**src/rtl/uart_rx_param.sv**
```systemverilog
// Parametrised UART receiver with glitch-rejecting start detect, parity/framing/overrun flags and a holding register.
// Latency: 2 clk sync + mid-bit sampling, outputs update 1 clk after last stop sample; no backpressure (unread data is overwritten, overrun flagged).
module uart_rx_param #(
  parameter int DATA_BITS  = 8,
  parameter int OVERSAMPLE = 16,
  parameter int STOP_BITS  = 1,
  parameter int PARITY_EN  = 0,
  parameter int PARITY_ODD = 0
) (
  input  logic                 clk,
  input  logic                 reset,
  input  logic                 s_tick,
  input  logic                 rx,
  input  logic                 rd,
  output logic [DATA_BITS-1:0] rx_data,
  output logic                 rx_valid,
  output logic                 framing_err,
  output logic                 parity_err,
  output logic                 overrun_err,
  output logic                 busy
);

  localparam int TW = $clog2(OVERSAMPLE);
  localparam int BW = $clog2(DATA_BITS + 1);
  localparam logic [TW-1:0] TICK_MID = TW'(OVERSAMPLE / 2 - 1);
  localparam logic [TW-1:0] TICK_END = TW'(OVERSAMPLE - 1);

  typedef enum logic [2:0] {
    IDLE,
    START,
    DATA,
    PARITY,
    STOP,
    BRK_WAIT
  } state_t;

  state_t               state, state_nxt;
  logic                 rx_meta, rx_sync;
  logic [TW-1:0]        tick_cnt;
  logic [BW-1:0]        bit_cnt;
  logic [DATA_BITS-1:0] shreg;
  logic                 ferr_acc, perr_acc;
  logic                 sample_end, frame_done, frame_ferr;

  always_ff @(posedge clk) begin
    if (reset) begin
      rx_meta <= 1'b1;
      rx_sync <= 1'b1;
    end else begin
      rx_meta <= rx;
      rx_sync <= rx_meta;
    end
  end

  // sample_end marks the mid-bit tick of each bit after the start bit
  always_comb begin
    sample_end = s_tick && (tick_cnt == TICK_END);
    frame_ferr = ferr_acc || !rx_sync;
    frame_done = 1'b0;
    state_nxt  = state;
    case (state)
      IDLE:     if (!rx_sync) state_nxt = START;
      START:    if (s_tick && (tick_cnt == TICK_MID)) state_nxt = rx_sync ? IDLE : DATA;
      DATA:     if (sample_end && (bit_cnt == BW'(DATA_BITS - 1)))
                  state_nxt = (PARITY_EN != 0) ? PARITY : STOP;
      PARITY:   if (sample_end) state_nxt = STOP;
      STOP:     if (sample_end && (bit_cnt == BW'(STOP_BITS - 1))) begin
                  frame_done = 1'b1;
                  state_nxt  = frame_ferr ? BRK_WAIT : IDLE;
                end
      BRK_WAIT: if (rx_sync) state_nxt = IDLE;
      default:  state_nxt = IDLE;
    endcase
  end

  always_ff @(posedge clk) begin
    if (reset) begin
      state    <= IDLE;
      tick_cnt <= '0;
      bit_cnt  <= '0;
      shreg    <= '0;
      ferr_acc <= 1'b0;
      perr_acc <= 1'b0;
    end else begin
      state <= state_nxt;

      if (state_nxt != state)
        tick_cnt <= '0;
      else if (s_tick && (state != IDLE))
        tick_cnt <= (tick_cnt == TICK_END) ? '0 : tick_cnt + 1'b1;

      if (state_nxt != state)
        bit_cnt <= '0;
      else if (sample_end && ((state == DATA) || (state == STOP)))
        bit_cnt <= bit_cnt + 1'b1;

      if ((state == DATA) && sample_end)
        shreg <= {rx_sync, shreg[DATA_BITS-1:1]};

      if (state == IDLE) begin
        ferr_acc <= 1'b0;
        perr_acc <= 1'b0;
      end else if ((state == STOP) && sample_end && !rx_sync) begin
        ferr_acc <= 1'b1;
      end else if ((state == PARITY) && sample_end) begin
        perr_acc <= ((^shreg) ^ rx_sync) != 1'(PARITY_ODD);
      end
    end
  end

  // A completing frame always wins over a same-cycle rd
  always_ff @(posedge clk) begin
    if (reset) begin
      rx_data     <= '0;
      rx_valid    <= 1'b0;
      framing_err <= 1'b0;
      parity_err  <= 1'b0;
      overrun_err <= 1'b0;
    end else if (frame_done) begin
      rx_data     <= shreg;
      framing_err <= frame_ferr;
      parity_err  <= perr_acc;
      rx_valid    <= 1'b1;
      overrun_err <= rx_valid && !rd;
    end else if (rd && rx_valid) begin
      rx_valid    <= 1'b0;
      overrun_err <= 1'b0;
    end
  end

  assign busy = (state != IDLE);

endmodule

```
**config.mk**
```make
export PLATFORM = asap7
export DESIGN_NAME = uart_rx_param
export DESIGN_NICKNAME = d
export VERILOG_FILES = /design/src/rtl/uart_rx_param.sv
export SDC_FILE = /design/constraint.sdc
export NUM_CORES = 1
export LEC_CHECK = 0
export ABC_AREA = 1
export CAP_MARGIN = 20
export CORE_MARGIN = 0.75
export CORE_UTILIZATION = 40
export CORNER = BC
export CTS_CLUSTER_DIAMETER = 25
export DETAILED_ROUTE_END_ITERATION = 8
export DONT_BUFFER_PORTS = 1
export GPL_TIMING_DRIVEN = 0
export PLACE_DENSITY = 0.64
export SLEW_MARGIN = 40
export SYNTH_ARGS = -nofsm -noshare
export SYNTH_HDL_FRONTEND = slang
export SYNTH_SLANG_ARGS = --single-unit
```
**constraint.sdc**
```tcl
# times in ps, capacitances in fF
create_clock -name clk -period 390 [get_ports clk]
set_input_delay 39 -clock clk [delete_from_list [all_inputs] [get_ports clk]]
set_output_delay 39 -clock clk [all_outputs]
set_load 1 [all_outputs]
```
Yosys cells after proc, flatten, opt, wreduce, memory -nomap -nowiden
Cells that the tools add are included.
- shifts and indexed selects: 0
- muxes and demuxes: 15
- multiply operators: 0
- order comparisons: 0
- divide/modulo/power cells: 0
- bitwise logic cells: 2
- reductions and logical operators: 24
- add/sub/neg operators: 2
- eq/ne operators: 9
- operator list (operator ; count):
    $mux 3 ; 7
    $pmux 3 s6 ; 1
    $logic_and 1x1->1 ; 12
    $add 4x1->4 const B ; 2
    $eq 4x3->1 const B ; 2
    $reduce_xor 8->1 ; 1
    $eq 3x2->1 const B ; 2
    $eq 3x3->1 const B ; 2
    $mux 1 ; 5
    $eq 4x4->1 const B ; 1
    $logic_not 4->1 ; 1
    $mux 4 ; 1
    $reduce_or 2->1 ; 2
    $eq 3x1->1 const B ; 1
    $logic_not 3->1 ; 1
    $ne 3x3->1 ; 1
    $reduce_bool 3->1 ; 1
    $logic_not 1->1 ; 2
    $logic_or 1x1->1 ; 2
    $mux 2 ; 1
    $reduce_and 2->1 ; 1
    $reduce_bool 2->1 ; 1
    $not 1->1 ; 1
    $xor 1x1->1 ; 1
- bits in read-only memories: 0
- memory bits (writable): 0
- latch bits: 0
- output and inout bits: 13
- memories kept: 0
- word-level logic and storage cells: 65
- bits of input ports: 5
- flip-flop bits (word level): 35

Logic depth before layout (Yosys ltp)
Gate-level depths: netlist of the first run.
- depth in word-level cells: 7
- gate-level depth with buffers: 10
- mapped depth without buffers: 9

Worst setup path before layout of the first run
No wires, ideal clock.
- path kind: reg-to-reg
- from: register tick_cnt[0]
- to: register bit_cnt[3]
- required time: 377.6 ps
- period minus slack after synthesis: 192.8 ps
- path slack: 197.2 ps
- library setup time: 12.4 ps
- cell stages (with the launch flop): 9
- arrival: 180.4 ps
- cell sequence: DFFHQNx1 > NOR2x2 > NAND2x2 > NOR2x2 > NAND2x2 > NAND2x2 > NAND2x1 > XNOR2x2 > AOI211x1
- cells in the longest elaborated chain, start to end: 7
- elaborated cells between the ends (all ways): 14
- those cells by class: 3 x eq/ne; 5 x mux; 6 x reduce/logical
- ends and longest elaborated chain (element ; RTL line ; text):
    start, declared ; 39 ; logic [TW-1:0] tick_cnt;
    start signal, assigned ; 90 ; tick_cnt <= (tick_cnt == TICK_END) ? '0 : tick_cnt + 1'b1;
    $eq 4x4->1 ; 57 ; sample_end = s_tick && (tick_cnt == TICK_END);
    $logic_and 1x1->1 ; 57 ;
    $logic_and 1x1->1, on equally long branches ; 67, 64 ;
    $mux 3, on equally long branches ; 67, 64 ;
    $pmux 3 s6 ; 61 ; case (state)
    $ne 3x3->1 ; 92 ; if (state_nxt != state)
    $reduce_or 2->1 (no source line) ; - ;
    end signal, assigned ; 95 ; bit_cnt <= bit_cnt + 1'b1;
    end, declared ; 40 ; logic [BW-1:0] bit_cnt;
Parallel ways exist; a longest one is shown, timed or not.
A chain may end at the register's enable or synchronous reset.

Worst setup path in the final report of the first run
- from: register tick_cnt[0]
- to: register bit_cnt[0]
The elaborated chain is that of the path after synthesis.

==> impl_metrics.yaml, run 1 <==
final_layout:
  area_delta_synth_final_pct: 8.71
  multi_input_area_um2: 16.4
  fin_area_um2: 31.7
  num-fill-cells: 367
  final_nets: 234
  num_antenna_cells: 0
  drive_gt1_frac: 0.370
  ff_latch_area_um2: 10.2
worst_setup_path:
  cpMaxStageDelayCell: "DFFHQNx1"
  rrSetupSlack_ps: 182
  crit_chain: "NOR2x2, NAND2x2, NOR2x2, NAND2x2, OAI21x1, AOI21x1, OAI21x1, AOI211x1"
  required_ps: 417
  crit_path_end_kind: "flip-flop"
  critPathBufInv: 0
  slowest_delay_ps: 56
  cp.arrival_ps: 235
  cp-start-kind: "flip-flop"
  cp_max_fo: 8
  crit_family: "compound AO/OA/AOI/OAI gates"
  critPathKind: "reg2reg"
placed_design:
  dpl_cell_area_um2: 30.9
  hpwl_um: 335
  place.gp.congestion: 0.534
  port_buffers: 0
logic_synthesis:
  synth-seq-cells: 35
  syn-num-nets: 226
  yosysMostFrequentCell: "INVx1"
  yosys.cell_types.count: 28
  yosys_warnings: 1
  netlist.top_cell.by_area: "DFFHQNx1"
  yosysTopAreaCellShare: 0.351
  synth-seq-area-share: 0.351
  synthTopCellsByCount: "36 x INVx1, 35 x DFFHQNx1, 25 x NAND2x1"
  synth_area_um2: 29.1
  synth.area.top_cells: "DFFHQNx1 35%, OA21x2 7.7%, NAND2x1 7.5%, XOR2x2 6.6%, INVx1 5.4%"
  synth_cells: 221
  syn_avg_cell_area_um2: 0.132
  ys.flop_type: "DFFHQNx1"
  async_flop_share: 0
route:
  postRouteAntennaNets: 0
  wire_per_inst_um: 1.47
  drtIter0Drc: 28
  firstDrtPassIters: 2
  via_per_inst: 5.71
  post-route-drc-count: 0
  wirelength_um: 429
  num_vias: 1668
sta:
  tightest_slew_ps: 70.2
  fin_setup_tns_ps: 0
  slew_violations: 0
  fmax_mhz: 4800
  hold_viol: 0
  clock_skew_ps: 4.07
  fin_crit_ps: 208
  fin_crit_sh: 0.534
  finalSetupViolCount: 0
  rsz0062_at_grt: "no"
  max_slew_margin: 0.781
power_and_ir_drop:
  p_total_uw: 229
  p_leak_uw: 0.0203
  powerDensity_mw_per_mm2: 7240
  peakVddDrop_mv: 1.62
clock_network:
  cts_buffer_depth: 2
  clock_latency_ps: 40
  clkTransAtPathRegs_ps: 31
  clock_sinks: 35
  post-cts-setup-buffers: 0
  cts_tree: "built"
  cts_buffers: 5
  cts_resized: 0
  cts_hold_buf: 1
  cts_root_buffer: "BUFx2"
  cts_max_level: 2
floorplan:
  die_y_um: 10.0
  core_area_um2: 71.0
  rows: 31
  num_io_pins: 18
  start_util: 0.410
  fp.dieW_um: 10.0
  die-area_um2: 101
grt:
  grt_remaining_overflow: 0
  grt_max_degree: 14
  first_global_vias: 1710
  grt_pass1_wl_um: 753
  grt_usage: 0.0589
run_status:
  status: "completed"
worst_hold_path:
  hold_class: "in2reg"
job:
  drv_cap: 0
==> logic make-up after synthesis <==
| family | after synthesis | synth area share |
|---|---|---|
| xor+xnor | 15 | 0.0826 |
| compound gates | 57 | 0.228 |
| flops | 35 | 0.351 |
| simple gates | 68 | 0.254 |
| buf+inv | 46 | 0.0846 |
==> sequential cells by signal (all words and copies together) (netlist names) <==
| signal | cells |
|---|---|
| rx_data | 8 |
| shreg | 8 |
| bit_cnt | 4 |
| tick_cnt | 4 |
| state | 3 |
| ferr_acc | 1 |
| framing_err | 1 |
| overrun_err | 1 |
| parity_err | 1 |
| perr_acc | 1 |
| rx_meta | 1 |
| rx_sync | 1 |
| rx_valid | 1 |
==> worst reg2reg max path: stages (launching register included) <==
cell      delay, ps
DFFHQNx1         56
NOR2x2           23
NAND2x2          16
NOR2x2           16
NAND2x2          13
OAI21x1          12
AOI21x1          12
OAI21x1          27
AOI211x1         20
==> cell type report <==
| class | count | share of cell area |
|---|---|---|
| Clock inverter | 3 | 0.00921 |
| Buffer | 7 | 0.0198 |
| Tap cell | 62 | 0.0571 |
| Inverter | 39 | 0.0580 |
| Clock buffer | 5 | 0.0115 |
| Multi-Input combinational cell | 140 | 0.520 |
| Timing Repair Buffer | 1 | 0.00230 |
| Sequential cell | 35 | 0.322 |
==> placed cells by master, fill, tap and decap left out, drive strengths merged <==
cell    Yosys  final
XNOR2       3      3
OR2         1      1
NOR3        1      1
OR3         1      1
BUF         7     13
AND3        6      6
AO21        5      5
NAND3       5      5
NOR2       20     20
AOI21       6      6
OA211       9      9
DFFHQN     35     35
AND2        4      4
OA21       22     22
OAI21       7      7
INV        39     42
XOR2       12     12
AOI211      8      8
NAND2      30     30
==> routing by layer <==
metal / GRT usage / wire [um] / vias to the layer above / share of wire
M7: 0 / 0 / - / 0
M6: 0 / 0 / 0 / 0
M5: 0.0213 / 18 / 0 / 0.042
M4: 0.0155 / 23 / 22 / 0.054
M3: 0.117 / 203 / 43 / 0.47
M2: 0.132 / 183 / 886 / 0.43
M1: - / - / 717 / -
==> worst paths after layout <==
kind / from / depth (start not counted) / to
worst max register to register: tick_cnt[0] / 8 / bit_cnt[0]
worst min-delay path: rd / 2 / rx_valid
worst min register to register: rx_meta / 1 / rx_sync
worst max-delay path: tick_cnt[0] / 8 / bit_cnt[0]
==> per-stage QoR <==
| stage | util | hold WS (ps) | std cells | worst slack, ps |
|---|---|---|---|---|
| 2_1_floorplan | - | 30.4 | 221 | 197 |
| 3_3_place_gp | 0.436 | 31.7 | 283 | 187 |
| 3_5_place_dp | 0.436 | 30.8 | 283 | 185 |
| 4_1_cts | 0.446 | 4.04 | 292 | 182 |
| 5_1_grt | 0.446 | 3.05 | 292 | 173 |
| 6_report | 0.446 | 4.87 | 292 | 182 |
==> power by group <==
| part | switching [uW] | leakage [uW] | internal [uW] | total [uW] |
|---|---|---|---|---|
| sequential | 0.812 | 0.00572 | 135 | 136 |
| combinational | 10.1 | 0.0141 | 5.14 | 15.2 |
| clock | 54.2 | 0.000446 | 23.7 | 77.9 |
| total | 65.1 | 0.0203 | 164 | 229 |
No activity file was read; power rests on OpenSTA's default activity.
==> run 2: changes to the inputs <==
- clock period: 390 -> 210 ps (I/O delays scaled with it)
==> impl_metrics.yaml, run 2 (synthesized netlist as in run 1, its figures left out) <==
route:
  postRouteAntennaNets: 0
  firstDrtPassIters: 2
  wl_m4_um: 21
  via_per_inst: 5.79
  num_vias: 1748
  wire_per_inst_um: 1.46
  wirelength_um: 442
  drt-m2-wl_um: 188
  wl_m3_um: 216
  post-route-drc-count: 0
  dr.max_layer_used: "M5"
  drtIter0Drc: 24
worst_setup_path:
  crit_chain: "NOR2x2, NAND2x2, NOR2x2, NAND2x2, NAND2x2, NAND2x1, XNOR2x2, AOI211x1"
  r2r_cells: 8
  crit_start: "tick_cnt[0]"
  crit_end: "bit_cnt[3]"
  cpMaxStageDelayCell: "DFFHQNx2"
  cp.arrival_ps: 231
  cp_max_fo: 10
  crit_path_end_kind: "flip-flop"
  crit_path_frequent_cell: "NAND2x2"
  critPathKind: "reg2reg"
  rrSetupSlack_ps: 10
  slowest_delay_ps: 54
  timing.rr.end: "bit_cnt[3]"
  required_ps: 241
  reg2reg_from: "tick_cnt[0]"
  cp-start-kind: "flip-flop"
clock_network:
  clock_sinks: 35
  cts_buffers: 5
  cts_root_buffer: "BUFx2"
  clock_latency_ps: 40
  cts_buffer_depth: 2
  clkTransAtPathRegs_ps: 31
  cts_tree: "built"
  cts_max_level: 2
power_and_ir_drop:
  p_total_uw: 429
  p_leak_uw: 0.0214
  peakVddDrop_mv: 3.03
  powerDensity_mw_per_mm2: 13200
placed_design:
  port_buffers: 0
  placedCellCount: 283
  place.gp.congestion: 0.534
  hpwl_um: 335
  dpl_cell_area_um2: 30.9
floorplan:
  start_util: 0.410
  rows: 31
  num_io_pins: 18
  core_area_um2: 71.0
  die_y_um: 10.0
  die-area_um2: 101
  fp.dieW_um: 10.0
final_layout:
  fin_area_um2: 32.6
  reg_top3: "rx_data x8, shreg x8"
  post-route-util: 0.459
  final_nets: 244
  num-fill-cells: 373
  num_antenna_cells: 0
  drive_gt1_frac: 0.408
  area_delta_synth_final_pct: 12.0
  final_cell_mix: "36 x INVx1, 32 x DFFHQNx1, 25 x NAND2x1"
  final_cells: 302
  layout_commonest_cell: "INVx1"
worst_hold_path:
  hold_class: "in2reg"
  whs_path_depth: 3
job:
  drv_cap: 0
sta:
  fin_crit_sh: 0.950
  max_slew_margin: 0.845
  tightest_slew_ps: 49.6
  fin_setup_tns_ps: 0
  fmax_mhz: 5010
  slew_violations: 0
  clock_skew_ps: 4.29
  finalSetupViolCount: 0
  fin_crit_ps: 200
  hold_viol: 0
  rsz0062_at_grt: "no"
grt:
  grt_remaining_overflow: 0
  grt_usage: 0.0593
  grt_max_degree: 14
  grt_pass1_wl_um: 760
  first_global_vias: 1737
run_status:
  status: "completed"
run 2: cell types whose count changed in the layout (fill, tap and decap cells not counted), sizes merged:
cell,change
BUF,+10
run 2: per-stage QoR:
step | hold WS [ps] | setup slack, ps
finish | 4.29 | 10.4
global route | 2.31 | 4.41
CTS | 0.273 | 1.83
detailed placement | 26.2 | 5.43
global placement | 25.8 | 6.68
floorplan | 25.6 | 17.2
run 2: timing repair:
item / in CTS / in global routing
gates resized for setup: 0 / 3
endpoints found under the hold margin: 6 / 1
setup buffers: 0 / 4
setup endpoints to repair: 0 / 13
hold buffers: 6 / 1
run 2: worst min-delay path by stage:
| stage | start | slack [ps] | endpoint |
|---|---|---|---|
| finish | rx | 4 | rx_meta |
| global route | rx | 2 | rx_meta |
| CTS | reset | 0.3 | state[1] |
| detailed placement | rx | 26 | rx_meta |
| global placement | rx | 26 | rx_meta |
| floorplan | rx | 26 | rx_meta |
run 2: layout make-up:
cell class                 instances  area [um^2]  share of cell area
multi-input combinational        140         16.4               0.504
sequential                        35         10.2               0.314
inverter                          39         1.84              0.0564
tap                               62         1.81              0.0555
timing repair buffer              11        0.977              0.0300
buffer                             7        0.627              0.0192
clock buffer                       5        0.365              0.0112
clock inverter                     3        0.292             0.00894
run 2: report_power, final:
part	leakage (uW)	switching [uW]	internal, uW	total (uW)
clock network	0.000446	101	44.1	145
registers	0.00585	1.53	251	252
logic	0.0151	19.9	12.3	32.2
run 2: worst max-delay path, delay by kind of cell, from the launching register on:
family | cells | cell delay, ps
AOI/OAI and AO/OA | 1 | 10
DFF | 1 | 54
xor gates and xnor gates | 1 | 26
and+or+nand+nor | 6 | 99
run 2: routing by layer:
layer | up-vias | track usage
M4 | 20 | 0.0143
M7 | - | 0
M3 | 51 | 0.121
M5 | 0 | 0.0192
M6 | 0 | 0
M1 | 737 | -
M2 | 940 | 0.133
